## config.mk

```make
export PLATFORM = asap7
export DESIGN_NAME = lsu
export DESIGN_NICKNAME = d
export VERILOG_FILES = /design/src/rtl/lsu_pkg.sv /design/src/rtl/lsu_align.sv /design/src/rtl/lsu.sv
export SDC_FILE = /design/constraint.sdc
export NUM_CORES = 1
export LEC_CHECK = 0
export ABC_AREA = 1
export ABC_CLOCK_PERIOD_IN_PS = 650
export BUFFER_PORTS_ARGS = -buffer_cell BUFx2_ASAP7_75t_R
export CORE_UTILIZATION = 57
export CORNER = TC
export DETAILED_ROUTE_END_ITERATION = 8
export PLACE_DENSITY = 0.88
export SYNTH_ARGS = -nofsm -noshare
export SYNTH_HDL_FRONTEND = slang
export SYNTH_SLANG_ARGS = --single-unit
```

## constraint.sdc

```tcl
# times in ps, capacitances in fF
create_clock -name clk -period 650 [get_ports clk]
set_clock_uncertainty 20 [all_clocks]
set_input_delay 130 -clock clk [delete_from_list [all_inputs] [get_ports clk]]
set_output_delay 130 -clock clk [all_outputs]
set_load 1 [all_outputs]
```

## src/rtl/lsu_pkg.sv

```systemverilog
// Shared definitions for the load/store unit: RV32I width codes, FSM states
// and the lane masks used when merging sub-word stores.
package lsu_pkg;

    localparam logic [2:0] F3_B  = 3'b000;
    localparam logic [2:0] F3_H  = 3'b001;
    localparam logic [2:0] F3_W  = 3'b010;
    localparam logic [2:0] F3_BU = 3'b100;
    localparam logic [2:0] F3_HU = 3'b101;

    localparam logic [31:0] LANE_B_MASK = 32'h0000_00FF;
    localparam logic [31:0] LANE_H_MASK = 32'h0000_FFFF;

    typedef enum logic [2:0] {
        ST_IDLE   = 3'd0,
        ST_LOAD   = 3'd1,
        ST_RMW_RD = 3'd2,
        ST_STORE  = 3'd3,
        ST_RESP   = 3'd4
    } lsu_state_e;

    // Unsigned widths exist only for loads; halfwords need even, words
    // need 4-byte-aligned addresses.
    function automatic logic req_is_err(input logic       we,
                                        input logic [2:0] f3,
                                        input logic [1:0] off);
        logic bad;
        bad = 1'b0;
        case (f3)
            F3_B:    bad = 1'b0;
            F3_H:    bad = off[0];
            F3_W:    bad = (off != 2'b00);
            F3_BU:   bad = we;
            F3_HU:   bad = we | off[0];
            default: bad = 1'b1;
        endcase
        return bad;
    endfunction

endpackage

```

## src/rtl/lsu_align.sv

```systemverilog
// Combinational lane logic: load extract/extend and sub-word store merge
// for a single 32-bit memory word.
module lsu_align
    import lsu_pkg::*;
(
    input  logic [2:0]  i_funct3,
    input  logic [1:0]  i_off,
    input  logic [31:0] i_word,
    input  logic [15:0] i_wdata,
    output logic [31:0] o_load_data,
    output logic [31:0] o_merge_word
);

    logic [4:0]  w_bshift;
    logic [4:0]  w_hshift;
    logic [7:0]  w_byte;
    logic [15:0] w_half;
    logic [31:0] w_mask;
    logic [31:0] w_ins;

    always_comb begin
        w_bshift = {i_off, 3'b000};
        w_hshift = {i_off[1], 4'b0000};
        w_byte   = 8'(i_word >> w_bshift);
        w_half   = 16'(i_word >> w_hshift);

        o_load_data = i_word;
        case (i_funct3)
            F3_B:    o_load_data = {{24{w_byte[7]}}, w_byte};
            F3_BU:   o_load_data = {24'h000000, w_byte};
            F3_H:    o_load_data = {{16{w_half[15]}}, w_half};
            F3_HU:   o_load_data = {16'h0000, w_half};
            default: o_load_data = i_word;
        endcase

        // Only SB/SH reach the merge path, so funct3[1:0] picks the lane size.
        if (i_funct3[1:0] == 2'b00) begin
            w_mask = LANE_B_MASK << w_bshift;
            w_ins  = {24'h000000, i_wdata[7:0]} << w_bshift;
        end else begin
            w_mask = LANE_H_MASK << w_hshift;
            w_ins  = {16'h0000, i_wdata} << w_hshift;
        end
        o_merge_word = (i_word & ~w_mask) | w_ins;
    end

endmodule

```

## src/rtl/lsu.sv

```systemverilog
// Load/store unit: accepts one RV32I load/store, drives a word-only memory
// and returns a single-cycle response; sub-word stores use read-modify-write.
module lsu
    import lsu_pkg::*;
#(
    parameter int ADDR_W = 5
) (
    input  logic        clk,
    input  logic        rst_n,
    input  logic        req_valid,
    output logic        req_ready,
    input  logic        req_we,
    input  logic [2:0]  req_funct3,
    input  logic [31:0] req_addr,
    input  logic [31:0] req_wdata,
    output logic        resp_valid,
    output logic [31:0] resp_rdata,
    output logic        resp_err,
    output logic [31:0] mem_r_addr,
    output logic [31:0] mem_w_addr,
    output logic [31:0] mem_wdata,
    output logic        mem_read,
    output logic        mem_write,
    input  logic [31:0] mem_rdata,
    output logic [2:0]  o_dbg_state
);

    lsu_state_e        r_state;
    lsu_state_e        w_next;
    logic [ADDR_W-1:0] r_idx;
    logic [1:0]        r_off;
    logic [2:0]        r_funct3;
    logic [15:0]       r_wdata;
    logic [31:0]       r_merge;
    logic [31:0]       r_rdata;
    logic              r_err;
    logic              w_req_err;
    logic [31:0]       w_index;
    logic [31:0]       w_load_data;
    logic [31:0]       w_merge_word;
    logic              w_unused_bits;

    // Byte-address bits above the word index and the upper store half are
    // intentionally dropped (index wraps within the memory).
    assign w_unused_bits = &{1'b0, req_addr[31:ADDR_W+2], req_wdata[31:16]};

    assign w_req_err = req_is_err(req_we, req_funct3, req_addr[1:0]);
    assign w_index   = {{(32-ADDR_W){1'b0}}, r_idx};

    lsu_align u_align (
        .i_funct3     (r_funct3),
        .i_off        (r_off),
        .i_word       (mem_rdata),
        .i_wdata      (r_wdata),
        .o_load_data  (w_load_data),
        .o_merge_word (w_merge_word)
    );

    always_ff @(posedge clk) begin
        if (!rst_n) begin
            r_state  <= ST_IDLE;
            r_idx    <= '0;
            r_off    <= 2'b00;
            r_funct3 <= 3'b000;
            r_wdata  <= 16'h0000;
            r_merge  <= 32'h0;
            r_rdata  <= 32'h0;
            r_err    <= 1'b0;
        end else begin
            r_state <= w_next;
            case (r_state)
                ST_IDLE: begin
                    if (req_valid) begin
                        r_idx    <= req_addr[ADDR_W+1:2];
                        r_off    <= req_addr[1:0];
                        r_funct3 <= req_funct3;
                        r_wdata  <= req_wdata[15:0];
                        r_merge  <= req_wdata;
                        if (w_req_err) begin
                            r_rdata <= 32'h0;
                            r_err   <= 1'b1;
                        end
                    end
                end
                ST_LOAD: begin
                    r_rdata <= w_load_data;
                    r_err   <= 1'b0;
                end
                ST_RMW_RD: r_merge <= w_merge_word;
                ST_STORE: begin
                    r_rdata <= 32'h0;
                    r_err   <= 1'b0;
                end
                default: ;
            endcase
        end
    end

    always_comb begin
        w_next      = r_state;
        req_ready   = 1'b0;
        resp_valid  = 1'b0;
        mem_read    = 1'b0;
        mem_write   = 1'b0;
        case (r_state)
            ST_IDLE: begin
                req_ready = 1'b1;
                if (req_valid) begin
                    if (w_req_err)           w_next = ST_RESP;
                    else if (!req_we)        w_next = ST_LOAD;
                    else if (req_funct3 == F3_W) w_next = ST_STORE;
                    else                     w_next = ST_RMW_RD;
                end
            end
            ST_LOAD: begin
                mem_read = 1'b1;
                w_next   = ST_RESP;
            end
            ST_RMW_RD: begin
                mem_read = 1'b1;
                w_next   = ST_STORE;
            end
            ST_STORE: begin
                // Reset sampled on this edge must not let the write commit.
                mem_write = rst_n;
                w_next    = ST_RESP;
            end
            ST_RESP: begin
                resp_valid = 1'b1;
                w_next     = ST_IDLE;
            end
            default: w_next = ST_IDLE;
        endcase
    end

    assign mem_r_addr  = w_index;
    assign mem_w_addr  = w_index;
    assign mem_wdata   = r_merge;
    assign resp_rdata  = r_rdata;
    assign resp_err    = r_err;
    assign o_dbg_state = r_state;

endmodule

```

==> summary.md, run 1 <==
| Metric | Value |
|---|---|
| Run status | `complete, no violations` |
| Routability cong. | `0.582` |
| Flops & latches, synth | `94` |
| Setup slack of the critical path after layout | `about 110 ps` |
| Critical path capture point type | `output pin` |
| Residual DRC count | `0` |
| Count of cells along the worst register-to-register path | `6` |
| Most frequent cells after synthesis | `INVx1_ASAP7_75t_R (115), DFFHQNx1_ASAP7_75t_R (94), AOI21x1_ASAP7_75t_R (92)` |
| Inserted Diodes | `0` |
| Arrival time worst endpoint | `about 390 ps` |
| Buffer cell driving the clock tree root | `BUFx4_ASAP7_75t_R` |
| Detailed-route wire length | `1960 microns` |
| Largest fanout of any net on the critical path | `36` |
| Most repeated cell in the gate-level netlist after synthesis | `INVx1_ASAP7_75t_R` |
| Top post-synthesis cells by area | `DFFHQNx1_ASAP7_75t_R (30%), AOI21x1_ASAP7_75t_R (12%), OAI21x1_ASAP7_75t_R (11%)` |
| Worst IR drop on VDD | `a little under 0.002 V` |
| Worst setup path class | `flip-flop to output pin` |
| Critical Path RT | `500 ps` |
| Gate Count Post-Synth | `between 700 and 800` |
| Maximum capacitance violations | `0` |
| Post-DR vias/cell | `roughly 6.8` |
| Fraction of final layout cells with drive strength greater than 1 | `between 20% and 30%` |
| Clock buffers created by TritonCTS | `9` |
| CTS-repair resized insts | `0` |
| Setup fix buffers added after clock tree synthesis | `0` |
| DR iter-0 viols | `122` |
| Clock tree from TritonCTS | `done` |
| Total routing usage reported by global routing | `11.4%` |
| Vias in the first global route | `6,419` |
| Portion of synthesized cell area occupied by the leading cell type | `a little under a third` |
| LEAKAGE | `between 80 and 90 nW` |
| Leading area contributor after synthesis | `DFFHQNx1_ASAP7_75t_R` |
| Global-route wire length before repair | `3100 microns` |
| Fin Hold WS | `~33 ps` |
| Cell area after synthesis | `approximately 90 sq um` |
| Final worst path period share | `roughly 83%` |
| Overall power | `around 470 uW` |
| Mean Syn Cell Area | `roughly 0.11 sq um` |
| Final Non-Filler Cells | `1,004` |
| Post-route design area | `100 sq um` |
| Maximum root-to-sink buffer count | `2` |
| Number of inserted filler cells in the final layout | `approximately 910` |
| Gr ovfl total | `0` |
| Vias post-DR | `about 7,000` |
| Worst slack at placement | `between 150 and 200 ps` |
| WL per Instance | `slightly below 2 microns` |
| Die height | `around 15 microns` |
| Area of the multi-input gates | `roughly 48 sq um` |
| Count of nets after finishing | `just over 1,000` |
| Yosys warning count | `1` |
| Minimum period implied by the final worst setup slack | `between 500 and 600 ps` |
| Clock latency on the worst-skew pair | `around 66 ps` |
| Detailed Routing Iterations Pass 1 | `3` |
| Seq pwr share | `42.8%` |
| RSZ-0062 raised after global routing | `no` |
| Core Rows | `46` |
| Maximum number of pins on one net before global-route repair | `between 40 and 50` |
| Area Growth Syn to Fin | `11.6%` |
| Initial cell density of the core | `approximately 58%` |
| Total power density per cell area | `~4700 nW/um^2` |
| Final count of pins violating max slew | `0` |
| HPWL Detailed | `1540 microns` |
| Fraction of synthesis flops using an asynchronous set or reset pin | `0%` |
| Clk network pwr share | `~25%` |
| Fraction of power consumed by combinational cells | `roughly 33%` |
| Max Clk Rate | `1860 MHz` |
| Count of buffers inserted at the top-level ports | `roughly 160` |
| Number of unique standard cell types used by synthesis | `30` |
| Proportion of synthesized chip area in sequential cells | `a little under a third` |
| Setup Viol. Count Final | `0` |
| Worst setup SP type | `flip-flop` |
| Core occupancy in the finished layout | `~65%` |
| Number of buffers inserted for hold repair after clock tree synthesis | `0` |
| Slew @ Worst Pin | `between 200 and 250 ps` |
| Final Hold Fails | `0` |
| Max-slew headroom at the worst pin | `between 20% and 30%` |
| Sw Share | `a little over a third` |
| Area of the placeable core | `between 150 and 200 sq um` |
| Number of instances on the worst hold path | `1` |
| Switching pwr | `approximately 170 uW` |
| Top flip-flop cell by instance count after synthesis | `DFFHQNx1_ASAP7_75t_R` |
| Accumulated negative setup slack | `0 ps` |
| P_int | `~300 uW` |
| Die width | `around 15 microns` |
| Antenna Nets Post-Route | `0` |
| # H-tree levels | `3` |
| I/O pin total | `239` |
| # clock sinks | `94` |
| Overall die area | `212 sq um` |
| Flip-flop and latch area | `27.4 sq um` |
| DP Cell Count | `between 900 and 1,000` |
| Clock edge transition at the registers on the reported setup and hold paths | `approximately 27 ps` |
| Worst hold path type | `flip-flop to flip-flop` |
| Instance area after placement | `about 100 sq um` |
==> power by group through the flow <==
stage,combinational [mW],sequential (mW),clock (mW)
3_5_place_dp,0.153,0.208,0
2_1_floorplan,0.138,0.204,0
4_1_cts,0.154,0.201,0.116
5_1_grt,0.162,0.202,0.121
3_3_place_gp,0.152,0.208,0
6_report,0.154,0.201,0.115
==> final timing paths <==
kind,start,slack (ps),to
worst max-delay path,o_dbg_state[1],113,mem_read
worst min-delay path,resp_err,33,resp_err
worst max register to register,r_off[0],196,mem_wdata[4]
worst min register to register,resp_err,33,resp_err
==> flip-flops by register name (all words and copies together) (netlist names) <==
| name | cells |
|---|---|
| r_off | 2 |
| mem_wdata | 32 |
| resp_err | 1 |
| resp_rdata | 32 |
| r_idx | 5 |
| r_funct3 | 3 |
| o_dbg_state | 3 |
| r_wdata | 16 |
==> cells by family after synthesis <==
| logic type | count (synthesis) | synth area share, % |
|---|---|---|
| other cells | 1 | 0.0486 |
| simple gates | 131 | 12.9 |
| flops | 94 | 30.5 |
| compound gates | 330 | 40.5 |
| buf+inv | 232 | 16.1 |
==> placed cells by master, fill, tap and decap left out <==
cell type             count
INVx1_ASAP7_75t_R       114
NAND2x2_ASAP7_75t_R       2
TIELOx1_ASAP7_75t_R      54
BUFx10_ASAP7_75t_R        4
INVx8_ASAP7_75t_R         1
BUFx2_ASAP7_75t_R       159
OR2x2_ASAP7_75t_R         9
NOR2x2_ASAP7_75t_R        1
AND3x1_ASAP7_75t_R        9
OA21x2_ASAP7_75t_R       48
AND2x2_ASAP7_75t_R       19
INVx2_ASAP7_75t_R         2
DFFHQNx1_ASAP7_75t_R     93
INVx3_ASAP7_75t_R         2
NAND2x1_ASAP7_75t_R      65
BUFx4f_ASAP7_75t_R        1
NOR2x1_ASAP7_75t_R       25
OAI22x1_ASAP7_75t_R      18
INVx4_ASAP7_75t_R         1
OAI21x1_ASAP7_75t_R      88
AOI22x1_ASAP7_75t_R       9
INVx5_ASAP7_75t_R         3
AO21x2_ASAP7_75t_R        2
AND4x1_ASAP7_75t_R        1
AOI21x1_ASAP7_75t_R      92
OA211x2_ASAP7_75t_R       1
AO21x1_ASAP7_75t_R       72
BUFx4_ASAP7_75t_R         9
DFFHQNx2_ASAP7_75t_R      1
BUFx3_ASAP7_75t_R         7
==> layer usage <==
| layer | vias to the layer above | wire, microns | GRT usage, % |
|---|---|---|---|
| M4 | 147 | 279 | 4.58 |
| M1 | 2687 | - | - |
| M6 | 0 | 0 | 0 |
| M2 | 3447 | 693 | 26.0 |
| M5 | 0 | 159 | 5.89 |
| M3 | 547 | 826 | 20.0 |
| M7 | - | 0 | 0 |
==> area by class of cell <==
type | count | share of cell area [%]
clock buffers | 14 | 1.84
repair buffers | 166 | 12.2
flip-flops and latches | 94 | 27.3
multi-input cells | 461 | 47.9
inverters | 121 | 5.56
clock inverters | 2 | 0.203
well taps | 92 | 2.67
tie cells | 54 | 2.35
==> worst max-delay path: stages, from the launching register on <==
cell	delay, ps
DFFHQNx1_ASAP7_75t_R	70
INVx3_ASAP7_75t_R	17
AND3x1_ASAP7_75t_R	98
INVx4_ASAP7_75t_R	74
NAND2x1_ASAP7_75t_R	32
BUFx2_ASAP7_75t_R	25
No activity file was read; power rests on OpenSTA's default activity.
==> run 2, diff against run 1 <==
--- a/config.mk
+++ b/config.mk
@@ -6,12 +6,12 @@
 export NUM_CORES = 1
 export LEC_CHECK = 0
 export ABC_AREA = 1
-export ABC_CLOCK_PERIOD_IN_PS = 650
+export ABC_CLOCK_PERIOD_IN_PS = 490
 export BUFFER_PORTS_ARGS = -buffer_cell BUFx2_ASAP7_75t_R
-export CORE_UTILIZATION = 57
+export CORE_UTILIZATION = 47
 export CORNER = TC
 export DETAILED_ROUTE_END_ITERATION = 8
-export PLACE_DENSITY = 0.88
+export PLACE_DENSITY = 0.78
 export SYNTH_ARGS = -nofsm -noshare
 export SYNTH_HDL_FRONTEND = slang
 export SYNTH_SLANG_ARGS = --single-unit
==> constraint.sdc (replaced) <==
# times in ps, capacitances in fF
create_clock -name clk -period 490 [get_ports clk]
set_clock_uncertainty 20 [all_clocks]
set_input_delay 98 -clock clk [delete_from_list [all_inputs] [get_ports clk]]
set_output_delay 98 -clock clk [all_outputs]
set_load 1 [all_outputs]
==> run 2 against run 1 <==
  * Worst setup slack lost 59 ps
  * Routed wire length up 5.9%
  * Power is 27% higher
  * Sequential power increased by 31%
  * Combinational power is 36% higher
  * Worst hold slack worse by 0.64 ps
  * Die area grew 18%
  * Count of clock-buffer cells in the layout fell by 2
  * Largest power group unchanged
  * Highest routed layer unchanged
==> summary.md, run 2 (synthesized netlist as in run 1, its figures left out) <==
| Metric | Value |
|---|---|
| Die height | `15.8 microns` |
| Buffer cell driving the clock tree root | `BUFx4_ASAP7_75t_R` |
| Worst setup path class | `flip-flop to output pin` |
| # H-tree levels | `3` |
| Detailed Routing Iterations Pass 1 | `4` |
| Number of buffers inserted for hold repair after clock tree synthesis | `0` |
| Clock edge transition at the registers on the reported setup and hold paths | `28 ps` |
| Instance area after placement | `between 90 and 100 sq um` |
| Global-route wire length before repair | `3150 microns` |
| Vias post-DR | `a little under 7,000` |
| Residual DRC count | `0` |
| Antenna Nets Post-Route | `0` |
| Post-route design area | `~100 sq um` |
| DR iter-0 viols | `~200` |
| Setup fix buffers added after clock tree synthesis | `0` |
| Most common cell after layout, fill and taps aside | `BUFx2_ASAP7_75t_R` |
| Gr ovfl total | `0` |
| Routability cong. | `roughly 0.57` |
| CTS-repair resized insts | `0` |
| Fraction of final layout cells with drive strength greater than 1 | `30.2%` |
| Worst hold path type | `flip-flop to flip-flop` |
| Overall die area | `approximately 250 sq um` |
| Setup slack of the critical path after layout | `between 50 and 60 ps` |
| Inserted Diodes | `0` |
| Area of the placeable core | `between 150 and 200 sq um` |
| Final worst path period share | `roughly nine tenths` |
| DP Cell Count | `between 1,000 and 1,500` |
| Total power density per cell area | `between 5000 and 6000 nW/um^2` |
| Number of inserted filler cells in the final layout | `approximately 1,100` |
| Clock tree from TritonCTS | `done` |
| Worst path max stage delay | `70 ps` |
| Run status | `complete, no violations` |
| I/O pin total | `239` |
| RSZ-0062 raised after global routing | `no` |
| Slowest cell on crit path | `DFFHQNx1_ASAP7_75t_R` |
| Worst slack at placement | `around 110 ps` |
| Slew @ Worst Pin | `224 ps` |
| Arrival time worst endpoint | `between 300 and 400 ps` |
| Worst IR drop on VDD | `0.00176 V` |
| Fin Hold WS | `between 30 and 40 ps` |
| Die width | `roughly 16 microns` |
| # clock sinks | `94` |
| Maximum capacitance violations | `0` |
| Vias in the first global route | `6,206` |
| Critical path capture point type | `output pin` |
| Largest fanout of any net on the critical path | `36` |
| Maximum root-to-sink buffer count | `2` |
| Total routing usage reported by global routing | `around 10%` |
| Count of nets after finishing | `between 1,000 and 1,500` |
| Clock buffers created by TritonCTS | `9` |
| LEAKAGE | `84.7 nW` |
| Maximum number of pins on one net before global-route repair | `44` |
| Max-slew headroom at the worst pin | `29.9%` |
| Initial cell density of the core | `between 40% and 50%` |
| Detailed-route wire length | `2070 microns` |
| Worst setup SP type | `flip-flop` |
| WL per Instance | `2.04 microns` |
| Minimum period implied by the final worst setup slack | `435 ps` |
| Origin of the critical flop-to-flop path | `o_dbg_state[1]` |
| Final Non-Filler Cells | `about 1,000` |
| HPWL Detailed | `1650 microns` |
| Final count of pins violating max slew | `0` |
| Final Hold Fails | `0` |
| Crit path launch | `o_dbg_state[1]` |
| Area Growth Syn to Fin | `11.9%` |
| Count of buffers inserted at the top-level ports | `around 160` |
| Post-DR vias/cell | `6.68` |
| Clock latency on the worst-skew pair | `about 68 ps` |
| Max Clk Rate | `~2300 MHz` |
| Highest-count cells in the layout ignoring fill and taps | `BUFx2_ASAP7_75t_R (161), INVx1_ASAP7_75t_R (114), DFFHQNx1_ASAP7_75t_R (93), AOI21x1_ASAP7_75t_R (92), OAI21x1_ASAP7_75t_R (88)` |
| Core Rows | `50` |
| Startpoint of the most critical hold path | `resp_err` |
| Setup Viol. Count Final | `0` |
| Critical Path RT | `about 370 ps` |
| Accumulated negative setup slack | `0 ps` |
| Ordered cell list for the critical path | `INVx3, AND3x1, BUFx3, INVx4, NAND2x1, BUFx2` |
==> run 2: changes by cell type in the layout (fill, tap and decap cells not counted) <==
cell	before	now
BUFx6f_ASAP7_75t_R	0	2
BUFx2_ASAP7_75t_R	159	161
BUFx10_ASAP7_75t_R	4	0
INVx6_ASAP7_75t_R	0	2
INVx5_ASAP7_75t_R	3	1
BUFx3_ASAP7_75t_R	7	10
INVx3_ASAP7_75t_R	2	4
==> run 2: final timing paths <==
check / to / cells past startpoint / slack [ps]
worst max-delay path: mem_read / 6 / 55
worst min-delay path: resp_err / 1 / 32
worst max register to register: mem_wdata[27] / 8 / 97
worst min register to register: resp_err / 1 / 32
==> run 2: layout make-up <==
class	count	area (sq um)	area share (%)
clock buffer	12	1.18	1.17
clock inverter	4	0.379	0.376
inverter	121	5.58	5.55
multi-input combinational	461	48.1	47.8
sequential	94	27.4	27.2
tap	100	2.92	2.90
tie	54	2.36	2.35
timing repair buffer	171	12.8	12.7
==> run 2: report_power, final <==
group / internal (mW) / leakage, nW / switching (mW)
Combinational: 0.0780 / 61.9 / 0.131
Sequential: 0.252 / 21.0 / 0.0123
Clock: 0.0455 / 1.81 / 0.0795
Total: 0.375 / 84.7 / 0.222
==> run 2: metal layers <==
| layer | vias to the layer above | wire length, microns | global-route usage [%] | share of wire (%) |
|---|---|---|---|---|
| M6 | 0 | 0 | 0 | 0 |
| M1 | 2697 | - | - | - |
| M5 | 0 | 121 | 3.57 | 5.8 |
| M7 | - | 0 | 0 | 0 |
| M4 | 114 | 297 | 4.96 | 14 |
| M2 | 3502 | 762 | 23.3 | 37 |
| M3 | 479 | 892 | 17.7 | 43 |
==> run 2: metrics by stage <==
step	utilization [%]	total power, mW
after CTS	54.2	0.599
after global routing	54.2	0.617
final	54.2	0.598
after floorplan	-	0.454
after global placement	53.3	0.481
after detailed placement	53.3	0.483
==> run 2: critical path, delay by kind of cell (launching register included) <==
| family | cells | cell delay (ps) |
|---|---|---|
| buffers and inverters | 4 | 123 |
| DFF | 1 | 70 |
| and+or+nand+nor | 2 | 54 |
